==> config.mk <==
export PLATFORM = ihp-sg13g2
export DESIGN_NAME = sqrt_chain_seq
export DESIGN_NICKNAME = d
export VERILOG_FILES = /design/src/rtl/sqrt_chain_seq.sv
export SDC_FILE = /design/constraint.sdc
export NUM_CORES = 1
export LEC_CHECK = 0
export BUFFER_PORTS_ARGS = -buffer_cell sg13g2_buf_2
export CAP_MARGIN = 30
export CORE_ASPECT_RATIO = 0.6
export CORE_UTILIZATION = 51
export CTS_CLUSTER_DIAMETER = 150
export DETAILED_ROUTE_END_ITERATION = 10
export PLACE_DENSITY_LB_ADDON = 0.08
export SLEW_MARGIN = 15
export SYNTH_ARGS = -nofsm -noshare
export SYNTH_HDL_FRONTEND = slang
export SYNTH_SLANG_ARGS = --single-unit
==> constraint.sdc <==
create_clock -name clk -period 2.54 [get_ports clk]
set_input_delay 0.127 -clock clk [delete_from_list [all_inputs] [get_ports clk]]
set_output_delay 0.127 -clock clk [all_outputs]
set_load 0.005 [all_outputs]
==> src/rtl/sqrt_chain_seq.sv <==
// Sequencer for the BCD->binary->sqrt->BCD chain: validates the captured operand, pulses each stage start
// in turn and holds the last good result. ce->st_bin 2 cycles, st_dec->done DEC_CYC+1; ce ignored while busy.
module sqrt_chain_seq #(
   parameter int TMO     = 1023,
   parameter int DEC_CYC = 40
) (
   input  logic        clk,
   input  logic        rst,
   input  logic        ce,
   input  logic        force_run,
   input  logic [31:0] X_in,
   output logic [31:0] X_cap,
   output logic        st_bin,
   input  logic        ok_bin,
   output logic        st_sqrt,
   input  logic        ok_sqrt,
   output logic        st_dec,
   input  logic [31:0] dec_in,
   output logic [31:0] Y,
   output logic        busy,
   output logic        done,
   output logic [1:0]  err
);

   typedef enum logic [2:0] {S_IDLE, S_CHK, S_BIN, S_SQRT, S_DEC, S_FIN} state_t;

   localparam logic [9:0] TMO_V    = 10'(TMO);
   localparam logic [9:0] DEC_LAST = 10'(DEC_CYC - 1);
   localparam logic [9:0] TMR_MAX  = 10'h3FF;

   state_t      state_q, state_d;
   logic [9:0]  timer_q, timer_d;
   logic [31:0] x_cap_q, x_cap_d;
   logic [31:0] prev_q, prev_d;
   logic [31:0] y_q, y_d;
   logic [1:0]  err_q, err_d;
   logic        st_bin_q, st_bin_d;
   logic        st_sqrt_q, st_sqrt_d;
   logic        st_dec_q, st_dec_d;
   logic        busy_q, busy_d;
   logic        done_q, done_d;

   function automatic logic bcd_valid(input logic [31:0] v);
      logic ok;
      ok = 1'b1;
      for (int i = 0; i < 8; i++) begin
         if (v[4*i +: 4] > 4'd9) ok = 1'b0;
      end
      return ok;
   endfunction

   always_comb begin
      state_d   = state_q;
      x_cap_d   = x_cap_q;
      prev_d    = prev_q;
      y_d       = y_q;
      err_d     = err_q;
      st_bin_d  = 1'b0;
      st_sqrt_d = 1'b0;
      st_dec_d  = 1'b0;
      done_d    = 1'b0;
      timer_d   = (timer_q == TMR_MAX) ? timer_q : timer_q + 10'd1;
      case (state_q)
         S_IDLE: begin
            timer_d = '0;
            if (ce && ((X_in != prev_q) || force_run)) begin
               x_cap_d = X_in;
               prev_d  = X_in;
               state_d = S_CHK;
            end
         end
         S_CHK: begin
            timer_d = '0;
            if (!bcd_valid(x_cap_q)) begin
               err_d   = 2'b01;
               state_d = S_IDLE;
            end else begin
               st_bin_d = 1'b1;
               state_d  = S_BIN;
            end
         end
         // An ok arriving on the very cycle the timer reaches TMO still wins.
         S_BIN: begin
            if (ok_bin) begin
               st_sqrt_d = 1'b1;
               timer_d   = '0;
               state_d   = S_SQRT;
            end else if (timer_q >= TMO_V) begin
               err_d   = 2'b10;
               state_d = S_IDLE;
            end
         end
         S_SQRT: begin
            if (ok_sqrt) begin
               st_dec_d = 1'b1;
               timer_d  = '0;
               state_d  = S_DEC;
            end else if (timer_q >= TMO_V) begin
               err_d   = 2'b11;
               state_d = S_IDLE;
            end
         end
         S_DEC: begin
            if (timer_q >= DEC_LAST) state_d = S_FIN;
         end
         S_FIN: begin
            y_d     = dec_in;
            done_d  = 1'b1;
            err_d   = 2'b00;
            state_d = S_IDLE;
         end
         default: state_d = S_IDLE;
      endcase
      busy_d = (state_d != S_IDLE);
   end

   always_ff @(posedge clk or posedge rst) begin
      if (rst) begin
         state_q   <= S_IDLE;
         timer_q   <= '0;
         x_cap_q   <= '0;
         prev_q    <= '0;
         y_q       <= '0;
         err_q     <= 2'b00;
         st_bin_q  <= 1'b0;
         st_sqrt_q <= 1'b0;
         st_dec_q  <= 1'b0;
         busy_q    <= 1'b0;
         done_q    <= 1'b0;
      end else begin
         state_q   <= state_d;
         timer_q   <= timer_d;
         x_cap_q   <= x_cap_d;
         prev_q    <= prev_d;
         y_q       <= y_d;
         err_q     <= err_d;
         st_bin_q  <= st_bin_d;
         st_sqrt_q <= st_sqrt_d;
         st_dec_q  <= st_dec_d;
         busy_q    <= busy_d;
         done_q    <= done_d;
      end
   end

   assign X_cap   = x_cap_q;
   assign st_bin  = st_bin_q;
   assign st_sqrt = st_sqrt_q;
   assign st_dec  = st_dec_q;
   assign Y       = y_q;
   assign busy    = busy_q;
   assign done    = done_q;
   assign err     = err_q;

endmodule

==> metrics.md, run 1 <==
| Metric | Value |
|---|---|
| Critical Path RT | 2.71 ns |
| Via density | 5.814 |
| Iter 0 DRT Violations | 89 |
| Pin count of the biggest net entering global routing | 17 |
| Die height | 125.1 µm |
| Die W | 185.2 µm |
| Slowest stage delay, CP | 0.21 ns |
| Worst endpoint data arrival time | 1.92 ns |
| CTS resizes | 0 |
| Initial DRT Pass Iterations | 4 |
| CTS Hold Buffers Added | 0 |
| CP delay by family, top | simple AND/OR/NAND/NOR gates |
| Worst Hold Endpoint | Y[22]$_DFFE_PP0P_ |
| Syn nets | 369 |
| Setup crit start | prev_q[31]$_DFFE_PP0P_ |
| Fin. Hold Viols | 0 |
| Worst-path maximum fanout | 7 |
| Well tap count | 0 |
| Run status | finished with violations |
| Layout Cells excl Fill | 484 |
| RSZ-0062 raised after global routing | no |
| Most frequent cells in the layout | 140 x buf_2, 84 x dfrbpq_1, 64 x mux2_1 |
| Clk_skew | 0.004876 ns |
| Setup Buffers After CTS | 0 |
| # diodes | 0 |
| Peak supply drop | 4.717 mV |
| Vias in the first global route | 3,129 |
| Setup tns final | 0 ns |
| HPWL after detailed placement | 11,470 µm |
| HP Start | dec_in[22] |
| Total CTS buffers | 17 |
| Crit path cell chain | xor2_1 > nor4_1 > nand4_1 > nor4_2 > a21oi_2 > buf_1 > buf_1 > mux2_1 |
| Placed insts | 455 |
| Cell variety after synth | 30 |
| Failing checks | fanout limit |
| Mapped Cells | 299 |
| Layout cell share with drive strength beyond 1 | 33.47% |
| P&R area growth vs syn | 30.71% |
| Final min period | 1.745 ns |
| Final setup fails | 0 |
| Leak pwr | 321.4 nW |
| First-pass GRT wire length | 21,600 µm |
| Initial Utilization | 53.04% |
| GR Overflow Total | 0 |
| CTS tree | built |
| Total Wirelength | 14,330 µm |
| ANT nets after route | 0 |
| Core Area | 0.01302 mm² |
| Worst Max-Slew Pin Slew | 0.4055 ns |
| Max Clk Rate | 573.1 MHz |
| Slew HR | 83.83% |
| # DRC | 0 |
| Max Used Layer | Metal4 |
| I/O Pins | 141 |
| PortBufs | 140 |
| Placed inst area | 0.008212 mm² |
| Seq/Total Area, Yosys | 59.59% |
| Buf+Inv Stages, Crit Path | 2 |
| Worst hold slack | 0.02590 ns |
| Root buffer cell | buf_8 |
| Nets@finish | 544 |
| Metal4 wire length | 70 µm |
| Slowest stage cell, crit path | buf_1 |
| Via count | 2,814 |
| Sink Count | 84 |
| Reg2reg end | prev_q[12]$_DFFE_PP0P_ |
| Core Rows | 23 |
| WL/cell | 29.62 µm |
| Tcrit/Tclk final | 68.70% |
| Pwr/cell area | 615.9 mW/mm² |
| Max-fanout violation count | 1 |
| Mapped cell area | 0.006906 mm² |
| Critical path launch point type | flip-flop |
| Max-slew violations | 0 |
| Min-Delay Path Depth | 2 |
| Clock Path Buffers | 2 |
| Flop-to-flop setup slack | 0.80 ns |
| Die area | 0.02318 mm² |
| Crit path top cell by count | buf_1 |
| GP Congestion | 0.4953 |
| Critical path endpoint category | flip-flop |
| Worst-skew pair later-pin latency | 0.29 ns |
| FF-to-FF path depth | 8 |
| Fin area | 0.009027 mm² |
| WL Metal3 | 7088 µm |
| H-tree Lvls | 4 |
| GRT Overall Usage | 8.355% |
| Clock slew at reported path FFs | 0.03 ns |
| Post-synthesis register bit count | 84 |
| Max_cap viols | 0 |
| Syn_area_per_cell | 23.10 µm² |
| Most common cell after layout, fill and taps aside | buf_2 |
| Hold crit path type | in2reg |
| Initial antenna violation count | 0 |
| Reg2reg start | prev_q[31]$_DFFE_PP0P_ |
| WL Metal2 | 7175 µm |
| CP Class | reg2reg |
| Yosys Warn Count | 1 |
metrics by stage:
| stage | total power [mW] | util (%) | setup WS, ns |
|---|---|---|---|
| 2_1_floorplan | 3.570 | - | 0.7505 |
| 3_3_place_gp | 4.177 | 63.07 | 0.8670 |
| 3_5_place_dp | 4.201 | 63.07 | 0.8544 |
| 4_1_cts | 5.601 | 69.33 | 0.8278 |
| 5_1_grt | 5.819 | 69.33 | 0.7106 |
| 6_report | 5.559 | 69.33 | 0.7951 |
state kept, by name (all words and copies together), names as in the netlist:
| signal | flops |
|---|---|
| done | 1 |
| Y | 32 |
| st_dec | 1 |
| err | 2 |
| prev_q | 32 |
| state_q | 3 |
| timer_q | 10 |
| st_bin | 1 |
| busy | 1 |
| st_sqrt | 1 |
metal layers:
metal | up-vias | track usage, %
Metal1 | 1476 | -
Metal2 | 1312 | 19.01
Metal3 | 26 | 14.76
Metal4 | 0 | 0.01939
Metal5 | - | 0
where the power goes:
group	internal, mW	switching (mW)	total [mW]
Combinational	0.793	0.521	1.31
Sequential	2.57	0.295	2.86
Clock	0.955	0.425	1.38
Total	4.32	1.24	5.56
area by class of cell:
type,instances,area [µm²]
multi-input cells,186,2535
clock inverters,12,65.32
clock buffers,17,749.3
flip-flops and latches,84,4115
inverters,19,103.4
repair buffers,166,1459
fillers,585,3993
cells in the mapped netlist (all sizes together):
master	instances	share of area [%]
a21o	1	0.18
a21oi	15	2.0
a221oi	3	0.63
a22oi	4	0.63
and2	3	0.39
and3	3	0.55
and4	3	0.66
buf	10	2.2
dfrbpq	84	60
inv	19	1.5
mux2	64	17
nand2	3	0.32
nand2b	5	0.66
nand3	3	0.39
nand3b	2	0.37
nand4	8	1.3
nor2	5	0.53
nor2b	8	1.1
nor3	3	0.39
nor4	6	1.3
o21ai	13	1.7
or2	4	0.55
xnor2	25	5.3
xor2	5	1.1
logic make-up after synthesis:
family | share of synthesized area [%]
compound gates | 5.200
xor+xnor | 6.306
buf+inv | 3.705
flops | 59.59
mux | 16.82
simple gates | 8.382
worst max path at each step:
stage / end / cells past startpoint
2_1_floorplan: Y[0]$_DFFE_PP0P_ / 1
3_3_place_gp: prev_q[8]$_DFFE_PP0P_ / 8
3_5_place_dp: prev_q[8]$_DFFE_PP0P_ / 8
4_1_cts: prev_q[12]$_DFFE_PP0P_ / 8
5_1_grt: prev_q[2]$_DFFE_PP0P_ / 8
6_report: prev_q[12]$_DFFE_PP0P_ / 8
Note: power is estimated with default switching activity, not from simulation.
==> run 2, diff against run 1 <==
==> constraint.sdc (replaced) <==
create_clock -name clk -period 1.7 [get_ports clk]
set_input_delay 0.085 -clock clk [delete_from_list [all_inputs] [get_ports clk]]
set_output_delay 0.085 -clock clk [all_outputs]
set_load 0.005 [all_outputs]
==> run 2 against run 1 <==
The flow still finishes with violations (fanout limit). Power grew 52%. Non-clock buffer count grew 61. Count of clock-buffer cells in the layout is the same. Final cell count grew 13%. Via count grew 9.9%. Wire length grew 13%. Core utilization grew 7.5 points.
==> metrics.md, run 2 (synthesized netlist as in run 1, its figures left out) <==
| Metric | Value |
|---|---|
| Run status | finished with violations (unchanged) |
| Failing checks | fanout limit (unchanged) |
| Most common cell after layout, fill and taps aside | buf_2 (unchanged) |
| Nets@finish | 605 (was 544) |
| Clock Path Buffers | 2 (unchanged) |
| Final min period | 1.551 ns |
| Die W | 185.2 µm (unchanged) |
| Via density | 5.675 (was 5.814) |
| Pwr/cell area | 845.5 mW/mm² (was 615.9 mW/mm²) |
| Crit path cell chain | dlygate4sd3_1 > buf_2 > xor2_1 > nor4_1 > nand4_1 > nor4_2 > a21oi_2 > buf_1 > mux2_1 (was xor2_1 > nor4_1 > nand4_1 > nor4_2 > a21oi_2 > buf_1 > buf_1 > mux2_1) |
| Critical Path RT | 1.87 ns (was 2.71 ns) |
| Clock slew at reported path FFs | 0.03 ns (about the same) |
| GRT Overall Usage | 9.396% (was 8.355%) |
| Initial DRT Pass Iterations | 4 (unchanged) |
| Leak pwr | 289.6 nW (was 321.4 nW) |
| GR Overflow Total | 0 (unchanged) |
| Worst hold slack | 0.006298 ns (was 0.02590 ns) |
| P&R area growth vs syn | 44.77% (was 30.71%) |
| Worst endpoint data arrival time | 1.72 ns (was 1.92 ns) |
| Slowest stage cell, crit path | dlygate4sd3_1 (was buf_1) |
| Max Clk Rate | 644.9 MHz |
| NetSw | 1.925 mW (was 1.242 mW) |
| Buf+Inv Stages, Crit Path | 3 (was 2) |
| Setup tns final | 0 ns (unchanged) |
| Pin count of the biggest net entering global routing | 17 (unchanged) |
| HPWL after detailed placement | 11,820 µm (was 11,470 µm) |
| Internal power | 6.527 mW (was 4.317 mW) |
| Total Wirelength | 16,250 µm (was 14,330 µm) |
| Critical path launch point type | input pin (was flip-flop) |
| CP Class | in2reg (was reg2reg) |
| Final setup fails | 0 (unchanged) |
| Clk_skew | 0.006641 ns (was 0.004876 ns) |
| CTS tree | built (unchanged) |
| Combinational group share of total power | 24.6% (was 23.6%) |
| WL/cell | 29.81 µm (was 29.62 µm) |
| Worst-path maximum fanout | 7 (unchanged) |
| Hold crit path type | in2reg (unchanged) |
| Slew HR | 87.14% (was 83.83%) |
| Total CTS buffers | 17 (unchanged) |
| Vias in the first global route | 3,367 (was 3,129) |
| Die height | 125.1 µm (unchanged) |
| Tcrit/Tclk final | 91.21% |
| RSZ-0062 raised after global routing | no (unchanged) |
| Root buffer cell | buf_8 (unchanged) |
| H-tree Lvls | 4 (unchanged) |
| Initial antenna violation count | 0 (unchanged) |
| Max_cap viols | 0 (unchanged) |
| Sink Count | 84 (unchanged) |
| Reg2reg start | prev_q[13]$_DFFE_PP0P_ (was prev_q[31]$_DFFE_PP0P_) |
| Core Area | 0.01302 mm² (unchanged) |
| # DRC | 0 (unchanged) |
| Worst Max-Slew Pin Slew | 0.3225 ns (was 0.4055 ns) |
| Iter 0 DRT Violations | 133 (was 89) |
| Setup Buffers After CTS | 0 (unchanged) |
| CP delay by family, top | buffers and inverters (was simple AND/OR/NAND/NOR gates) |
| Peak supply drop | 10.62 mV (was 4.717 mV) |
| Well tap count | 0 (unchanged) |
| Worst-skew pair later-pin latency | 0.29 ns (about the same) |
| # diodes | 0 (unchanged) |
| Critical path endpoint category | flip-flop (unchanged) |
| PortBufs | 140 (unchanged) |
| ANT nets after route | 0 (unchanged) |
| GP Congestion | 0.4889 (was 0.4953) |
| Max-slew violations | 0 (unchanged) |
| First-pass GRT wire length | 24,180 µm (was 21,600 µm) |
| Placed inst area | 0.008236 mm² (was 0.008212 mm²) |
| Sw Ratio | 22.78% (was 22.34%) |
| Initial Utilization | 53.04% (unchanged) |
| Via count | 3,093 (was 2,814) |
| Core Rows | 23 (unchanged) |
| Layout cell share with drive strength beyond 1 | 29.91% (was 33.47%) |
| Slowest stage delay, CP | 0.36 ns (was 0.21 ns) |
| Fin area | 0.009997 mm² (was 0.009027 mm²) |
| Fin. Hold Viols | 0 (unchanged) |
| Most frequent cells in the layout | 140 x buf_2, 84 x dfrbpq_1, 64 x mux2_1 (unchanged) |
| Clock power share | 24.4% (was 24.8%) |
| Die area | 0.02318 mm² (unchanged) |
| Max-fanout violation count | 1 (unchanged) |
| HP Start | X_in[17] (was dec_in[22]) |
| I/O Pins | 141 (unchanged) |
| Setup crit start | X_in[31] (was prev_q[31]$_DFFE_PP0P_) |
| Flop pwr share | 51.0% (was 51.5%) |
-- run 2: cell count changes in the layout (fill, tap and decap cells not counted), sizes merged --
cell	change
buf	+3
dlygate4sd3	+58
-- run 2: what timing repair did --
item | in CTS | in global routing
hold buffers | 56 | 2
hold endpoints to repair | 56 | 2
resized for setup | 0 | 0
-- run 2: worst paths after layout --
path / endpoint / slack, ns / cells past startpoint
max: prev_q[20]$_DFFE_PP0P_ / 0.15 / 9
min in group asynchronous: Y[22]$_DFFE_PP0P_ / 0.04 / 2
max in group asynchronous: prev_q[9]$_DFFE_PP0P_ / 1.11 / 4
min: prev_q[17]$_DFFE_PP0P_ / 0.006 / 2
max reg2reg: prev_q[20]$_DFFE_PP0P_ / 0.16 / 7
min reg2reg: err[1]$_DFFE_PP0P_ / 0.30 / 2
-- run 2: final cells by class --
cell class                      count  area [µm²]
Sequential cell                    84        4115
Fill cell                         492        3023
Multi-Input combinational cell    186        2535
Timing Repair Buffer              227        2428
Clock buffer                       17       749.3
Inverter                           19       105.2
Clock inverter                     12       65.32
-- run 2: metrics by stage --
| step | instances | setup WS, ns | util (%) | power [mW] |
|---|---|---|---|---|
| after floorplan | 299 | 0.4300 | - | 5.327 |
| after global placement | 458 | 0.2158 | 63.25 | 6.245 |
| after detailed placement | 458 | 0.1814 | 63.25 | 6.286 |
| after CTS | 543 | 0.1482 | 76.53 | 8.449 |
| after global routing | 545 | 0.05234 | 76.78 | 8.820 |
| final | 545 | 0.1494 | 76.78 | 8.453 |
-- run 2: metal layers --
metal	wire length (µm)	GRT usage (%)	vias to the layer above
Metal1	-	-	1601
Metal2	8514	22.27	1454
Metal3	7534	15.93	38
Metal4	200	0	0
Metal5	0	0	-
-- run 2: power groups by stage --
stage	logic [mW]	clock network [mW]	registers [mW]
after floorplan	1.11	0	4.22
after global placement	1.96	0	4.29
after detailed placement	1.97	0	4.31
after CTS	2.07	2.08	4.30
after global routing	2.26	2.16	4.39
final	2.08	2.06	4.31
==> run 3, diff against run 2 <==
--- a/config.mk
+++ b/config.mk
@@ -5,12 +5,12 @@
 export SDC_FILE = /design/constraint.sdc
 export NUM_CORES = 1
 export LEC_CHECK = 0
-export BUFFER_PORTS_ARGS = -buffer_cell sg13g2_buf_2
 export CAP_MARGIN = 30
 export CORE_ASPECT_RATIO = 0.6
-export CORE_UTILIZATION = 51
+export CORE_UTILIZATION = 55
 export CTS_CLUSTER_DIAMETER = 150
 export DETAILED_ROUTE_END_ITERATION = 10
+export DONT_BUFFER_PORTS = 1
 export PLACE_DENSITY_LB_ADDON = 0.08
 export SLEW_MARGIN = 15
 export SYNTH_ARGS = -nofsm -noshare
==> constraint.sdc (replaced) <==
create_clock -name clk -period 1.6 [get_ports clk]
set_input_delay 0.08 -clock clk [delete_from_list [all_inputs] [get_ports clk]]
set_output_delay 0.08 -clock clk [all_outputs]
set_load 0.005 [all_outputs]
==> run 3 against run 2 <==
The run still ends with fanout limit unresolved. Combinational power fell by 26%. Critical endpoint is now prev_q[7]$_DFFE_PP0P_. Wire length fell by 5.4%. Core utilization fell by 2.1 points. Via count fell by 13%. Non-clock buffer count fell by 123. Final area fell by 11%. Count of clock-buffer cells in the layout did not move. Sequential share of layout area rose by 4.9 points. Register-to-register slack got worse by 0.12 ns. Sequential cell count did not move. Clock skew rose by 0.0030 ns. Worst setup slack got worse by 0.11 ns.
==> metrics.md, run 3 (synthesized netlist as in run 1, its figures left out) <==
| Metric | Value |
|---|---|
| Run status | finished with violations (unchanged) |
| Failing checks | fanout limit (unchanged) |
| Design Power | 8.448 mW (was 8.453 mW) |
| Iter 0 DRT Violations | 107 (was 133) |
| # diodes | 0 (unchanged) |
| PortBufs | 0 (was 140) |
| Vias in the first global route | 2,914 (was 3,367) |
| Most frequent cells in the layout | 84 x dfrbpq_1, 67 x dlygate4sd3_1, 64 x mux2_1 (was 140 x buf_2, 84 x dfrbpq_1, 64 x mux2_1) |
| Max_cap viols | 0 (unchanged) |
| Clk_skew | 0.009659 ns (was 0.006641 ns) |
| WL Metal3 | 7449 µm (was 7534 µm) |
| Worst endpoint data arrival time | 1.74 ns (was 1.72 ns) |
| Peak supply drop | 9.761 mV (was 10.62 mV) |
| Max Clk Rate | 641.7 MHz |
| Core Area | 0.01198 mm² (was 0.01302 mm²) |
| Metal4 wire length | 141 µm (was 200 µm) |
| Max Used Layer | Metal5 (was Metal4) |
| CP Class | reg2reg (was in2reg) |
| WL Metal2 | 7745 µm (was 8514 µm) |
| Well tap count | 0 (unchanged) |
| HP Start | ok_sqrt (was X_in[17]) |
| HPWL after detailed placement | 10,740 µm (was 11,820 µm) |
| Hold crit path type | in2reg (unchanged) |
| P&R area growth vs syn | 29.51% (was 44.77%) |
| Total CTS buffers | 17 (unchanged) |
| WL/cell | 36.42 µm (was 29.81 µm) |
| Nets@finish | 482 (was 605) |
| Setup crit start | prev_q[23]$_DFFE_PP0P_ (was X_in[31]) |
| Via density | 6.412 (was 5.675) |
| Final min period | 1.558 ns |
| GRT Overall Usage | 9.509% (was 9.396%) |
| Max-fanout violation count | 1 (unchanged) |
| Reg2reg start | prev_q[23]$_DFFE_PP0P_ (was prev_q[13]$_DFFE_PP0P_) |
| GR Overflow Total | 0 (unchanged) |
| Layout cell share with drive strength beyond 1 | 6.161% (was 29.91%) |
| CTS tree | built (unchanged) |
| Sink Count | 84 (unchanged) |
| Critical Path RT | 1.78 ns (was 1.87 ns) |
| Via count | 2,706 (was 3,093) |
| Clock Path Buffers | 2 (unchanged) |
| FILL cells | 461 (was 492) |
| I/O Pins | 141 (unchanged) |
| RSZ-0062 raised after global routing | yes (was no) |
| Root buffer cell | buf_8 (unchanged) |
| GP Congestion | 0.5093 (was 0.4889) |
| Core Rows | 22 (was 23) |
| Max-slew violations | 0 (unchanged) |
| Die height | 121.8 µm (was 125.1 µm) |
| Initial Utilization | 57.67% (was 53.04%) |
| Tcrit/Tclk final | 97.39% |
| Pin count of the biggest net entering global routing | 17 (unchanged) |
| Pre-CTS WS | 0.1063 ns (was 0.1814 ns) |
| Worst Max-Slew Pin Slew | 0.3589 ns (was 0.3225 ns) |
| Initial antenna violation count | 0 (unchanged) |
| Slew HR | 85.69% (was 87.14%) |
| Critical path endpoint category | flip-flop (unchanged) |
| Worst-skew pair later-pin latency | 0.30 ns (was 0.29 ns) |
| Worst hold slack | 0.02150 ns (was 0.006298 ns) |
| Worst-path maximum fanout | 8 (was 7) |
| Most common cell after layout, fill and taps aside | dfrbpq_1 (was buf_2) |
| Worst setup margin | 0.04172 ns (was 0.1494 ns) |
| H-tree Lvls | 4 (unchanged) |
| Total Wirelength | 15,370 µm (was 16,250 µm) |
| Final core occ | 74.68% (was 76.78%) |
| # DRC | 0 (unchanged) |
| Fin. Hold Viols | 0 (unchanged) |
| First-pass GRT wire length | 22,260 µm (was 24,180 µm) |
| Critical path launch point type | flip-flop (was input pin) |
| Clock slew at reported path FFs | 0.03 ns (about the same) |
| Leak pwr | 274.9 nW (was 289.6 nW) |
| Die W | 179.7 µm (was 185.2 µm) |
| Initial DRT Pass Iterations | 4 (unchanged) |
| Die area | 0.02188 mm² (was 0.02318 mm²) |
| ANT nets after route | 0 (unchanged) |
| Final setup fails | 0 (unchanged) |
| Pwr/cell area | 944.6 mW/mm² (was 845.5 mW/mm²) |
==> run 3: final cells by class <==
class | instances | area, µm² | area share (%)
Clock buffer | 17 | 749.3 | 8.379
Clock inverter | 12 | 65.32 | 0.7304
Inverter | 19 | 105.2 | 1.177
Multi-Input combinational cell | 186 | 2535 | 28.34
Sequential cell | 84 | 4115 | 46.01
Timing Repair Buffer | 104 | 1374 | 15.36
==> run 3: path summary, 6_finish.rpt <==
check,cells after the start,slack [ns],to
max,8,0.04,prev_q[7]$_DFFE_PP0P_
min,3,0.02,state_q[1]$_DFF_PP0_
max reg2reg,8,0.04,prev_q[7]$_DFFE_PP0P_
min reg2reg,2,0.33,timer_q[9]$_DFF_PP0_
max in group asynchronous,4,0.69,err[0]$_DFFE_PP0P_
min in group asynchronous,2,0.36,Y[6]$_DFFE_PP0P_
==> run 3: per-layer routing <==
layer,track usage [%],vias to the layer above
Metal5,0,-
Metal4,0,6
Metal1,-,1357
Metal3,16.57,42
Metal2,22.05,1301
==> run 3: worst max-delay path, cell delays in order, from the launching register on <==
cell	delay (ns)
dfrbpq_1	0.20
buf_2	0.12
inv_1	0.04
a22oi_1	0.13
nand4_1	0.23
nor4_2	0.21
a21oi_2	0.17
buf_2	0.19
mux2_1	0.16
==> run 3: power by group <==
part / switching (mW) / internal [mW]
clock: 0.700 / 1.52
combinational: 0.600 / 0.936
sequential: 0.613 / 4.08
total: 1.91 / 6.53
==> run 3: repair_timing <==
item	in CTS	in global routing
endpoints found under the hold margin	70	0
resized for setup	0	2
setup endpoints to repair	0	23
hold buffers	67	0
setup buffers	0	2
==> run 3: stage by stage <==
step           TNS, ns  instance area (µm²)  instances
2_1_floorplan        0                 6907        299
3_3_place_gp         0                 7013        324
3_5_place_dp         0                 7013        324
4_1_cts              0                 8921        420
5_1_grt        -0.3007                 8943        422
6_report             0                 8943        422
